<file path="src/rtl/bconv_engine.sv">
// ============================================================================
// bconv_engine: 3x3 XNOR-popcount binary convolution over a square 1-bpp image
// read row-by-row from SRAM; one packed output row written per SRAM word.
// Optional macro BCONV_THRESHOLD_EN adds a run-time majority threshold input.
// Revision: 1.0
// ============================================================================
`default_nettype none

module bconv_engine #(
    parameter int                WIDTH    = 16,
    parameter int                ADDR_W   = 12,
    parameter logic [ADDR_W-1:0] OUT_BASE = 'h100
) (
    input  logic              clk,
    input  logic              reset_b,
    input  logic              go,
    input  logic [8:0]        weights,
`ifdef BCONV_THRESHOLD_EN
    input  logic [3:0]        threshold,
`endif
    output logic              busy,
    output logic              done,
    output logic              err,
    output logic [ADDR_W-1:0] dut_sram_read_address,
    input  logic [WIDTH-1:0]  sram_dut_read_data,
    output logic [ADDR_W-1:0] dut_sram_write_address,
    output logic [WIDTH-1:0]  dut_sram_write_data,
    output logic              dut_sram_write_enable
);

    typedef enum logic [2:0] {
        IDLE    = 3'd0,
        DIM_RD  = 3'd1,
        DIM_CAP = 3'd2,
        ROW_RD  = 3'd3,
        ROW_CAP = 3'd4,
        WRITE   = 3'd5,
        DONE    = 3'd6
    } state_t;

    state_t           state;
    logic [1:0]       rst_sync;
    logic             rst_n;
    logic [8:0]       wt;
    logic [3:0]       thr;
    logic [4:0]       n_dim;
    logic [4:0]       rows;
    logic [WIDTH-1:0] win_old;
    logic [WIDTH-1:0] win_mid;
    logic [WIDTH-1:0] win [3];
    logic [WIDTH-1:0] row_out;

    // Reset asserts asynchronously but releases two clocks after reset_b rises.
    always_ff @(posedge clk or negedge reset_b) begin
        if (!reset_b) begin
            rst_sync <= 2'b00;
        end else begin
            rst_sync <= {rst_sync[0], 1'b1};
        end
    end

    assign rst_n = rst_sync[1];

    // The row arriving on the read bus is the newest window row, so the output
    // row is computed before the window registers shift.
    assign win[0] = win_old;
    assign win[1] = win_mid;
    assign win[2] = sram_dut_read_data;

    always_comb begin
        row_out = '0;
        for (int c = 0; c < WIDTH - 2; c++) begin
            logic [3:0] m;
            m = 4'd0;
            for (int i = 0; i < 3; i++) begin
                for (int j = 0; j < 3; j++) begin
                    m = m + {3'b000, (win[i][c+j] ~^ wt[3*i+j])};
                end
            end
            row_out[c] = ((c + 3) <= int'(n_dim)) && (m >= thr);
        end
    end

`ifndef BCONV_THRESHOLD_EN
    assign thr = 4'd5;
`endif

    always_ff @(posedge clk or negedge rst_n) begin
        if (!rst_n) begin
            state                  <= IDLE;
            busy                   <= 1'b0;
            done                   <= 1'b0;
            err                    <= 1'b0;
            wt                     <= 9'd0;
`ifdef BCONV_THRESHOLD_EN
            thr                    <= 4'd0;
`endif
            n_dim                  <= 5'd0;
            rows                   <= 5'd0;
            win_old                <= '0;
            win_mid                <= '0;
            dut_sram_read_address  <= '0;
            dut_sram_write_address <= '0;
            dut_sram_write_data    <= '0;
            dut_sram_write_enable  <= 1'b0;
        end else begin
            done                   <= 1'b0;
            dut_sram_write_enable  <= 1'b0;
            dut_sram_write_address <= '0;
            dut_sram_write_data    <= '0;
            case (state)
                IDLE: begin
                    if (go) begin
                        wt                    <= weights;
`ifdef BCONV_THRESHOLD_EN
                        thr                   <= threshold;
`endif
                        err                   <= 1'b0;
                        busy                  <= 1'b1;
                        dut_sram_read_address <= '0;
                        state                 <= DIM_RD;
                    end
                end
                DIM_RD: state <= DIM_CAP;
                DIM_CAP: begin
                    n_dim <= sram_dut_read_data[4:0];
                    rows  <= 5'd0;
                    if ((sram_dut_read_data[4:0] < 5'd3) ||
                        (int'(sram_dut_read_data[4:0]) > WIDTH)) begin
                        err   <= 1'b1;
                        done  <= 1'b1;
                        state <= DONE;
                    end else begin
                        dut_sram_read_address <= ADDR_W'(1);
                        state                 <= ROW_RD;
                    end
                end
                ROW_RD: state <= ROW_CAP;
                ROW_CAP: begin
                    win_old <= win_mid;
                    win_mid <= sram_dut_read_data;
                    rows    <= rows + 5'd1;
                    if (rows >= 5'd2) begin
                        dut_sram_write_enable  <= 1'b1;
                        dut_sram_write_address <= OUT_BASE + ADDR_W'(rows - 5'd2);
                        dut_sram_write_data    <= row_out;
                        state                  <= WRITE;
                    end else begin
                        dut_sram_read_address <= ADDR_W'(rows + 5'd2);
                        state                 <= ROW_RD;
                    end
                end
                WRITE: begin
                    if (rows == n_dim) begin
                        done  <= 1'b1;
                        state <= DONE;
                    end else begin
                        dut_sram_read_address <= ADDR_W'(rows + 5'd1);
                        state                 <= ROW_RD;
                    end
                end
                DONE: begin
                    busy  <= 1'b0;
                    state <= IDLE;
                end
                default: begin
                    busy  <= 1'b0;
                    state <= IDLE;
                end
            endcase
        end
    end

endmodule

`default_nettype wire

</file>
<file path="config.mk">
export PLATFORM = asap7
export DESIGN_NAME = bconv_engine
export DESIGN_NICKNAME = d
export VERILOG_FILES = /design/src/rtl/bconv_engine.sv
export SDC_FILE = /design/constraint.sdc
export NUM_CORES = 1
export LEC_CHECK = 0
export ABC_AREA = 0
export CAP_MARGIN = 30
export CORE_MARGIN = 3
export CORE_UTILIZATION = 40
export CORNER = BC
export DETAILED_ROUTE_END_ITERATION = 10
export DONT_BUFFER_PORTS = 1
export PLACE_DENSITY = 0.57
export SKIP_LAST_GASP = 1
export SLEW_MARGIN = 20
export SYNTH_ARGS = -nofsm -noshare
export SYNTH_HDL_FRONTEND = slang
export SYNTH_SLANG_ARGS = --single-unit
</file>
<file path="constraint.sdc">
# times in ps, capacitances in fF
create_clock -name clk -period 550 [get_ports clk]
set_clock_uncertainty 15 [all_clocks]
set_input_delay 165 -clock clk [delete_from_list [all_inputs] [get_ports clk]]
set_output_delay 165 -clock clk [all_outputs]
set_load 5 [all_outputs]
</file>
Yosys cells after proc, flatten, opt, wreduce, memory -nomap -nowiden. Index checks and enable logic that the tools add are counted.

Bits in registers: 100. Bits of input ports: 28. Word-level logic and storage cells: 349.

Add/sub/neg operators: 117. Order comparisons: 31. Equal/unequal tests: 11. Multiplexer cells: 25. Bitwise gates (word level): 127. Reduce and logical (&&, ||, !) cells: 24.

Operator list (count): $add 4x1->4 (70); $xnor 1x1->1 (126); $mux 12 (6); $add 3x1->4 (14); $ge 4x3->1 const B (14); $pmux 12 s4 (1); $add 2x1->3 (14); $le 4x5->1 const A (8); $add 1x1->2 (14); $mux 14 (2); $le 3x5->1 const A (4); $pmux 3 s6 (1); $logic_and 1x1->1 (14); $mux 3 (4); $add 10x6->11 const A (1); $ne 2x2->1 const B (5); $pmux 5 s2 (1); $mux 1 (7); $add 5x1->6 const B (1); $add 5x2->6 const B (1); $eq 3x2->1 const B (2); $eq 3x3->1 const B (2); $pmux 1 s2 (3); $sub 5x2->6 const B (1); 17 further kinds (19).

Depth between registers and ports, before layout. Gate-level depths: netlist of run 1.

Depth after elaboration: 13. Gate-level depth with buffers: 12. Mapped depth without buffers: 10.

Worst setup path after synthesis of run 1. Ideal clock, no wire load.

Path type: input to register. Start point: in sram_dut_read_data[3]. End point: reg dut_sram_write_data[1]. Library setup time: 14.8 ps. Arrival: 388.6 ps. Data required time: 520.2 ps. Setup slack: 131.5 ps. Stages on the path: 8. Path through: BUFx2 -> XOR2x2 -> FAx1 -> FAx1 -> NOR2x1 -> OR3x1 -> OA211x2 -> NOR2x1.

Longest elaborated chain between the ends: 6.

RTL lines: start, declared (line 25) `input logic [WIDTH-1:0] sram_dut_read_data,`; $xnor 1x1->1 (line 77) `m = m + {3'b000, (win[i][c+j] ~^ wt[3*i+j])};`; $add 4x1->4 (line 77); $ge 4x3->1 (line 80) `row_out[c] = ((c + 3) <= int'(n_dim)) && (m >= thr);`; $logic_and 1x1->1 (line 80); $mux 14 (line 143) `if (rows >= 5'd2) begin`; $mux 14 (line 111) `case (state)`; end signal, assigned (line 146) `dut_sram_write_data <= row_out;`; end, declared (line 27) `output logic [WIDTH-1:0] dut_sram_write_data,`.

No other way between the ends. A chain may end at the register's enable or synchronous reset.

Worst setup path after layout of run 1.
Start point: reg wt[0]. End point: reg dut_sram_write_data[1].

Longest elaborated chain between the ends: 13.

RTL lines: start, declared (line 44) `logic [8:0] wt;`; start signal, assigned (line 114) `wt <= weights;`; $xnor 1x1->1 (line 77); $add 1x1->2 (line 77); $add 2x1->3 (line 77); $add 3x1->4 (line 77); $add 4x1->4 (5 in a row) (line 77); $ge 4x3->1 (line 80); $logic_and 1x1->1 (line 80); $mux 14 (line 143); $mux 14 (line 111).

No other way between the ends.

==> results.sh, run 1 <==
export IMPL_core_area_sq_um=250
export IMPL_postCtsSetupBuffers=0
export IMPL_dpl_cell_count=872
export IMPL_grt_util_all_layers_pct=5.60
export IMPL_ioPinCount=72
export IMPL_ys_ff_latch=85
export IMPL_cpMostUsedCell="FAx1"
export IMPL_routed_wl_um=2250
export IMPL_clock_fmax_mhz=2400
export IMPL_gp_congestion=0.533
export IMPL_clkLatencyLatePin_ps=52
export IMPL_h_tree_depth=3
export IMPL_period_share_pct=75.7
export IMPL_synth_cells=718
export IMPL_ys_warn_count=1
export IMPL_hold_class="flip-flop to flip-flop"
export IMPL_num_rows=58
export IMPL_tightest_slew_ps=148
export IMPL_critPathCaptureType="flip-flop"
export IMPL_crit_path_start_kind="flip-flop"
export IMPL_cts_hold_buffers=0
export IMPL_cp_slowest_cell="DFFASRHQNx1"
export IMPL_synth_cell_types=42
export IMPL_hold_ws_ps=13.2
export IMPL_cts_resized=0
export IMPL_fill_cells=1258
export IMPL_ant_nets=0
export IMPL_stdcell_count=888
export IMPL_critPathArrivalTime_ps=438
export IMPL_final_util_pct=43.2
export IMPL_drc=0
export IMPL_fin_setup_tns_ps=0
export IMPL_area_growth_pct=5.34
export IMPL_cts_buffers=9
export IMPL_drtIter0Drc=182
export IMPL_dr_pass1_iters=4
export IMPL_path_delay_family="adder cells"
export IMPL_wire_per_inst_um=2.54
export IMPL_status="finished, final reports clean"
export IMPL_final_layout_size_suffix_gt1_share_pct=34.2
export IMPL_max_cap_violations=0
export IMPL_diodes=0
export IMPL_grt_pass1_wl_um=3430
export IMPL_cts_tree="done"
export IMPL_worst_setup_path_type="flip-flop to flip-flop"
export IMPL_cts_reportedPaths_clkPinSlew_ps=24
export IMPL_ctsLongestPathBuffers=2
export IMPL_avgSynthCellArea_sq_um=0.143
export IMPL_viasPerCell=7.10
export IMPL_port_buffers=0
export IMPL_period_needed_ps=416
export IMPL_final_max_slew_viol_count=0
export IMPL_place_hpwl_um=1680
export IMPL_setup_viol=0
export IMPL_rsz0062_at_grt="no"
export IMPL_ys_seq_area_share_pct=31.4
export IMPL_crit_fanout=15
export IMPL_grt_max_degree=48
export IMPL_die_y_um=22.0
export IMPL_grt_overflow=0
export IMPL_cts_root_buf="BUFx4"
export IMPL_max_slew_margin_rel_pct=53.9
export IMPL_cp_required_ps=572
export IMPL_vias=6308
export IMPL_path_cells="XNOR2x2, FAx1, INVx1, FAx1, FAx1, NOR2x1, OR3x1, OA211x2, NOR2x1"
export IMPL_layout_commonest_cell="XNOR2x2"
export IMPL_cts_sinks=85
export IMPL_die_w_um=22.0
export IMPL_netlist_area_sq_um=103
export IMPL_hold_viol=0
export IMPL_cp_slowest_stage_delay_ps=94
export IMPL_die_area_sq_um=485
export IMPL_grt_pass1_vias=5900
export IMPL_final_cell_mix="96 x XNOR2x2, 86 x TIEHIx1, 85 x DFFASRHQNx1"
export IMPL_crit_buf_inv=1
export IMPL_initial_core_util_pct=41.0
export IMPL_nets=836
-- metal layers --
metal	wire length [um]	GRT usage, %	up-vias
M3	1160	11.7	303
M7	0	0	-
M6	0	0	0
M2	819	11.7	3721
M1	-	-	2213
M4	172	1.80	71
M5	104	1.87	0
-- cells by family after synthesis --
group / count (synthesis) / synth area share (%)
simple gates: 154 / 13.8
buf+inv: 147 / 8.69
compound gates: 141 / 15.1
xor+xnor: 133 / 20.8
flops: 85 / 31.4
fa+ha+maj: 56 / 10.1
other cells: 2 / 0.0852
-- per-stage QoR --
| step | cell area, sq um | setup WS, ps |
|---|---|---|
| 2_1_floorplan | 107 | 132 |
| 3_3_place_gp | 105 | 149 |
| 3_5_place_dp | 105 | 140 |
| 4_1_cts | 108 | 143 |
| 5_1_grt | 108 | 122 |
| 6_report | 108 | 134 |
-- sequential cells by signal, indices dropped and copies added (netlist names) --
register                count
busy                        1
dut_sram_write_data        14
done                        1
dut_sram_write_address      6
state                       3
win_old                    16
rst_sync                    2
err                         1
rows                        5
win_mid                    16
dut_sram_read_address       6
n_dim                       5
wt                          9
-- worst reg2reg max path: stages, from the launching register on --
cell	delay [ps]
DFFASRHQNx1	94
XNOR2x2	50
FAx1	37
INVx1	13
FAx1	60
FAx1	53
NOR2x1	22
OR3x1	23
OA211x2	26
NOR2x1	8
-- synthesized netlist by cell type --
cell type    instances  share of area, %
AND2x2              32               2.7
AND3x1              12               1.0
AND4x1              11               1.1
AND5x1               1              0.11
AO21x1              49               4.2
AO221x1              7              0.99
AO22x1               3              0.38
AO32x1               5              0.57
AO33x2               2              0.28
AOI211x1             1              0.17
AOI21x1             23               2.6
BUFx2               46               3.3
BUFx3                7              0.60
BUFx4f               2              0.23
BUFx5                1              0.11
BUFx6f               6              0.85
DFFASRHQNx1         85                31
FAx1                41               8.2
INVx1               84               3.6
INVx2                1             0.057
MAJx2               15               1.9
NAND2x1             16               1.4
NAND3x1              1              0.16
NOR2x1              41               3.5
NOR3x1               1              0.16
NOR3x2               1              0.28
OA211x2              6              0.68
OA21x2              30               3.0
OA222x2              4              0.68
OA22x2               1              0.14
OA31x2               3              0.64
OA33x2               1              0.14
OAI21x1              6              0.68
OR2x2               15               1.3
OR3x1               15               1.3
OR3x2                1             0.099
OR4x1                3              0.30
OR5x1                4              0.45
TIEHIx1              1             0.043
TIELOx1              1             0.043
XNOR2x2             96                15
XOR2x2              37               5.8
-- path summary, 6_finish.rpt --
check                                      start                                  end  slack [ps]  depth (start not counted)
max                            wt[0]$_DFFE_PN0P_     dut_sram_write_data[1]$_DFF_PN0_         134                          9
min                        rst_sync[0]$_DFF_PN0_                rst_sync[1]$_DFF_PN0_          13                          1
max reg2reg                    wt[0]$_DFFE_PN0P_     dut_sram_write_data[1]$_DFF_PN0_         134                          9
min reg2reg                rst_sync[0]$_DFF_PN0_                rst_sync[1]$_DFF_PN0_          13                          1
max in group asynchronous  rst_sync[1]$_DFF_PN0_    dut_sram_write_data[12]$_DFF_PN0_         357                          2
min in group asynchronous  rst_sync[1]$_DFF_PN0_  dut_sram_write_address[8]$_DFF_PN0_          40                          1
-- area by class of cell --
cell class / instances / area, sq um / area share (%)
inverters: 85 / 3.75 / 3.47
repair buffers: 2 / 0.175 / 0.162
clock buffers: 9 / 0.919 / 0.850
clock inverters: 7 / 1.90 / 1.75
flip-flops and latches: 85 / 32.2 / 29.8
multi-input cells: 484 / 61.4 / 56.8
tie cells: 100 / 4.37 / 4.05
well taps: 116 / 3.38 / 3.13
Power of run 1 is not shown: default switching activity piles up to over one toggle a cycle in this logic, so the estimate is an artifact.
==> inputs of run 2 (changes only) <==
==> constraint.sdc (replaced) <==
# times in ps, capacitances in fF
create_clock -name clk -period 422 [get_ports clk]
set_clock_uncertainty 15 [all_clocks]
set_input_delay 126.6 -clock clk [delete_from_list [all_inputs] [get_ports clk]]
set_output_delay 126.6 -clock clk [all_outputs]
set_load 5 [all_outputs]
==> run 2 against run 1 <==
  * First-iteration DRC count decreased by 26%
  * Fmax is 7.9% higher
  * Via count increased by 0.36%
  * Global-route usage up 0.053 points
  * Design area grew 1.0%
  * Critical endpoint is now dut_sram_write_data[12]$_DFF_PN0_
  * Largest cell class unchanged
==> results.sh, run 2 (synthesis results as in run 1) <==
export IMPL_hold_ws_ps=14.2
export IMPL_cts_sinks=85
export IMPL_cp_slowest_stage_delay_ps=66
export IMPL_drc=0
export IMPL_clock_fmax_mhz=2590
export IMPL_gp_congestion=0.526
export IMPL_routed_wl_um=2270
export IMPL_die_w_um=22.0
export IMPL_layout_commonest_cell="XNOR2x2"
export IMPL_crit_path_start_kind="flip-flop"
export IMPL_worst_setup_path_type="flip-flop to flip-flop"
export IMPL_cp_required_ps=445
export IMPL_grt_util_all_layers_pct=5.66
export IMPL_rsz0062_at_grt="no"
export IMPL_place_hpwl_um=1730
export IMPL_fin_setup_tns_ps=0
export IMPL_h_tree_depth=3
export IMPL_fin_ws_ps=36.2
export IMPL_cts_hold_buffers=0
export IMPL_core_area_sq_um=250
export IMPL_cp_slowest_cell="DFFASRHQNx1"
export IMPL_vias=6331
export IMPL_cts_resized=0
export IMPL_cts_reportedPaths_clkPinSlew_ps=24
export IMPL_die_y_um=22.0
export IMPL_area_growth_pct=6.43
export IMPL_port_buffers=0
export IMPL_postCtsSetupBuffers=0
export IMPL_num_rows=58
export IMPL_initial_core_util_pct=41.0
export IMPL_cts_buffers=9
export IMPL_ctsLongestPathBuffers=2
export IMPL_cpMostUsedCell="FAx1"
export IMPL_clkLatencyLatePin_ps=53
export IMPL_max_cap_violations=0
export IMPL_dpl_cell_count=880
export IMPL_hold_class="flip-flop to flip-flop"
export IMPL_drtIter0Drc=134
export IMPL_final_cell_mix="96 x XNOR2x2, 86 x TIEHIx1, 85 x DFFASRHQNx1"
export IMPL_period_needed_ps=386
export IMPL_wire_per_inst_um=2.53
export IMPL_grt_overflow=0
export IMPL_grt_pass1_vias=6028
export IMPL_cts_root_buf="BUFx4"
export IMPL_crit_fanout=9
export IMPL_die_area_sq_um=485
export IMPL_pre_cts_slack_ps=42.2
export IMPL_grt_max_degree=62
export IMPL_max_slew_margin_rel_pct=53.5
export IMPL_top_regs="win_mid: 16 flops, win_old: 16 flops, dut_sram_write_data: 14 flops"
export IMPL_status="finished, final reports clean"
export IMPL_critPathArrivalTime_ps=409
export IMPL_critPathCaptureType="flip-flop"
export IMPL_ant_nets=0
export IMPL_tightest_slew_ps=149
export IMPL_final_max_slew_viol_count=0
export IMPL_diodes=0
export IMPL_ioPinCount=72
export IMPL_final_layout_size_suffix_gt1_share_pct=35.0
export IMPL_stdcell_count=898
export IMPL_period_share_pct=91.4
export IMPL_nets=846
export IMPL_path_cells="BUFx3, XNOR2x2, FAx1, INVx1, FAx1, FAx1, OR2x2, MAJx2, AO221x1, AND4x1"
export IMPL_dr_pass1_iters=4
export IMPL_setup_viol=0
export IMPL_viasPerCell=7.05
export IMPL_hold_viol=0
export IMPL_cts_tree="done"
export IMPL_grt_pass1_wl_um=3460
## run 2: changes by cell type in the layout (fill, tap and decap cells not counted), sizes merged
cell	delta
INV	+1
BUF	+10
CKINVDC	-1
## run 2: final timing paths
kind	startpoint	end	slack [ps]	cells after the start
setup reg to reg	wt[1]$_DFFE_PN0P_	dut_sram_write_data[12]$_DFF_PN0_	36	10
hold reg to reg	rst_sync[0]$_DFF_PN0_	rst_sync[1]$_DFF_PN0_	14	1
max in group asynchronous	rst_sync[1]$_DFF_PN0_	n_dim[2]$_DFFE_PN0P_	250	4
min in group asynchronous	rst_sync[1]$_DFF_PN0_	win_mid[15]$_DFFE_PN0P_	26	1
hold / removal	rst_sync[0]$_DFF_PN0_	rst_sync[1]$_DFF_PN0_	14	1
setup / recovery	wt[1]$_DFFE_PN0P_	dut_sram_write_data[12]$_DFF_PN0_	36	10
## run 2: metrics by stage
step	area, sq um	util (%)
floorplan	107	-
global placement	106	42.3
detailed placement	106	42.3
CTS	109	43.4
global route	109	43.6
finish	109	43.6
## run 2: final cells by class
class / instances / area (sq um)
Timing Repair Buffer: 12 / 1.52
Inverter: 85 / 3.75
Tap cell: 116 / 3.38
Clock inverter: 7 / 1.68
Tie cell: 100 / 4.37
Fill cell: 1238 / 141
Sequential cell: 85 / 32.2
Clock buffer: 9 / 0.919
Multi-Input combinational cell: 484 / 61.4
## run 2: per-layer routing
| metal | vias up | wire length, um | global-route usage (%) |
|---|---|---|---|
| M7 | - | 0 | 0 |
| M6 | 0 | 0 | 0 |
| M5 | 0 | 91 | 1.71 |
| M4 | 60 | 195 | 1.78 |
| M3 | 345 | 1180 | 12.1 |
| M2 | 3692 | 804 | 11.8 |
| M1 | 2234 | - | - |
## run 2: critical path, delay by kind of cell, from the launching register on
family	cells	cell delay (ps)
buffers and inverters	2	44
AOI/OAI and AO/OA	1	18
xor gates and xnor gates	1	31
and+or+nand+nor	2	44
adders and majority gates	4	149
DFF	1	66
Power of run 2 is left out for the same reason.
==> inputs of run 3 (changes only) <==
--- a/config.mk
+++ b/config.mk
@@ -7,7 +7,7 @@
 export LEC_CHECK = 0
 export ABC_AREA = 0
 export CAP_MARGIN = 30
-export CORE_MARGIN = 3
+export CORE_MARGIN = 1.5
 export CORE_UTILIZATION = 40
 export CORNER = BC
 export DETAILED_ROUTE_END_ITERATION = 10
==> run 3 against run 2 <==
  * Critical path depth is the same
  * Design area decreased by 0.79%
  * Sequential share of layout area up 0.23 points
  * First-iteration DRC count rose by 17%
  * Fmax grew 0.84%
  * Clock-buffer cell count rose by 1
  * Utilization is 0.34 points lower
  * Critical path type unchanged
  * Critical endpoint unchanged
==> results.sh, run 3 (synthesis results as in run 1) <==
export IMPL_stdcell_count=898
export IMPL_hold_ws_ps=16.7
export IMPL_grt_overflow=0
export IMPL_diodes=0
export IMPL_postCtsSetupBuffers=0
export IMPL_dr_pass1_iters=4
export IMPL_hold_viol=0
export IMPL_hold_class="flip-flop to flip-flop"
export IMPL_die_y_um=19.0
export IMPL_vias=6407
export IMPL_rsz0062_at_grt="no"
export IMPL_num_rows=58
export IMPL_grt_util_all_layers_pct=7.40
export IMPL_max_cap_violations=0
export IMPL_cts_buffers=9
export IMPL_pre_cts_slack_ps=44.3
export IMPL_core_area_sq_um=250
export IMPL_gp_congestion=0.570
export IMPL_die_area_sq_um=362
export IMPL_grt_pass1_wl_um=3410
export IMPL_max_slew_margin_rel_pct=36.0
export IMPL_clock_fmax_mhz=2610
export IMPL_area_growth_pct=5.60
export IMPL_wire_per_inst_um=2.42
export IMPL_worst_setup_path_type="flip-flop to flip-flop"
export IMPL_viasPerCell=7.13
export IMPL_nets=846
export IMPL_final_max_slew_viol_count=0
export IMPL_crit_path_start_kind="flip-flop"
export IMPL_cp_required_ps=446
export IMPL_ioPinCount=72
export IMPL_crit_fanout=8
export IMPL_fill_cells=1254
export IMPL_ant_nets=0
export IMPL_cts_sinks=85
export IMPL_period_needed_ps=383
export IMPL_fin_setup_tns_ps=0
export IMPL_period_share_pct=90.7
export IMPL_cts_resized=0
export IMPL_initial_core_util_pct=41.0
export IMPL_routed_wl_um=2180
export IMPL_grt_max_degree=58
export IMPL_top_regs="win_mid: 16 flops, win_old: 16 flops, dut_sram_write_data: 14 flops"
export IMPL_status="finished, final reports clean"
export IMPL_cts_tree="done"
export IMPL_fin_ws_ps=39.4
export IMPL_critPathCaptureType="flip-flop"
export IMPL_clkLatencyLatePin_ps=52
export IMPL_critPathArrivalTime_ps=406
export IMPL_place_hpwl_um=1610
export IMPL_dpl_cell_count=882
export IMPL_grt_pass1_vias=6187
export IMPL_layout_commonest_cell="XNOR2x2"
export IMPL_drc=0
export IMPL_cts_reportedPaths_clkPinSlew_ps=22
export IMPL_port_buffers=0
export IMPL_h_tree_depth=3
export IMPL_cts_root_buf="BUFx4"
export IMPL_drtIter0Drc=157
export IMPL_final_layout_size_suffix_gt1_share_pct=35.0
export IMPL_final_cell_mix="96 x XNOR2x2, 86 x TIEHIx1, 85 x DFFASRHQNx1"
export IMPL_die_w_um=19.0
export IMPL_cts_hold_buffers=0
export IMPL_tightest_slew_ps=205
export IMPL_ctsLongestPathBuffers=2
export IMPL_setup_viol=0
## run 3: cell count changes in the layout (fill, tap and decap cells not counted)
cell / before / now
CKINVDCx6p67: 3 / 1
CKINVDCx5p33: 0 / 1
BUFx12: 0 / 1
CKINVDCx8: 1 / 0
INVx3: 0 / 1
BUFx3: 10 / 12
BUFx16f: 2 / 0
## run 3: layout make-up
class / count / area (sq um) / area share [%]
clock buffers: 10 / 1.15 / 1.06
inverters: 85 / 3.75 / 3.46
tie cells: 100 / 4.37 / 4.04
clock inverters: 6 / 1.05 / 0.969
multi-input cells: 484 / 61.4 / 56.7
repair buffers: 12 / 1.05 / 0.969
well taps: 116 / 3.38 / 3.12
flip-flops and latches: 85 / 32.2 / 29.7
## run 3: path summary, 6_finish.rpt
check / start / to / slack [ps] / cells past startpoint
min in group asynchronous: reset_b / rst_sync[0]$_DFF_PN0_ / 39 / 0
max in group asynchronous: rst_sync[1]$_DFF_PN0_ / state[0]$_DFFE_PN0P_ / 250 / 2
hold reg to reg: rst_sync[0]$_DFF_PN0_ / rst_sync[1]$_DFF_PN0_ / 17 / 1
setup / recovery: wt[0]$_DFFE_PN0P_ / dut_sram_write_data[12]$_DFF_PN0_ / 39 / 10
hold / removal: rst_sync[0]$_DFF_PN0_ / rst_sync[1]$_DFF_PN0_ / 17 / 1
setup reg to reg: wt[0]$_DFFE_PN0P_ / dut_sram_write_data[12]$_DFF_PN0_ / 39 / 10
## run 3: critical path: stages, from the launching register on
cell	delay [ps]
DFFASRHQNx1	69
BUFx3	30
XNOR2x2	30
FAx1	32
INVx1	14
FAx1	46
FAx1	50
OR2x2	24
MAJx2	17
AO221x1	18
AND4x1	20
## run 3: per-stage QoR
step           area, sq um  utilization [%]
6_report               108             43.3
3_5_place_dp           106             42.4
4_1_cts                108             43.3
5_1_grt                108             43.3
2_1_floorplan          107                -
3_3_place_gp           106             42.4
## run 3: per-layer routing
metal / vias to the layer above / track usage (%) / routed length, um
M4: 76 / 1.55 / 137
M3: 322 / 15.4 / 1110
M7: - / 0 / 0
M6: 0 / 0 / 0
M2: 3774 / 16.3 / 831
M1: 2235 / - / -
M5: 0 / 2.78 / 98
Power of run 3 is left out for the same reason.
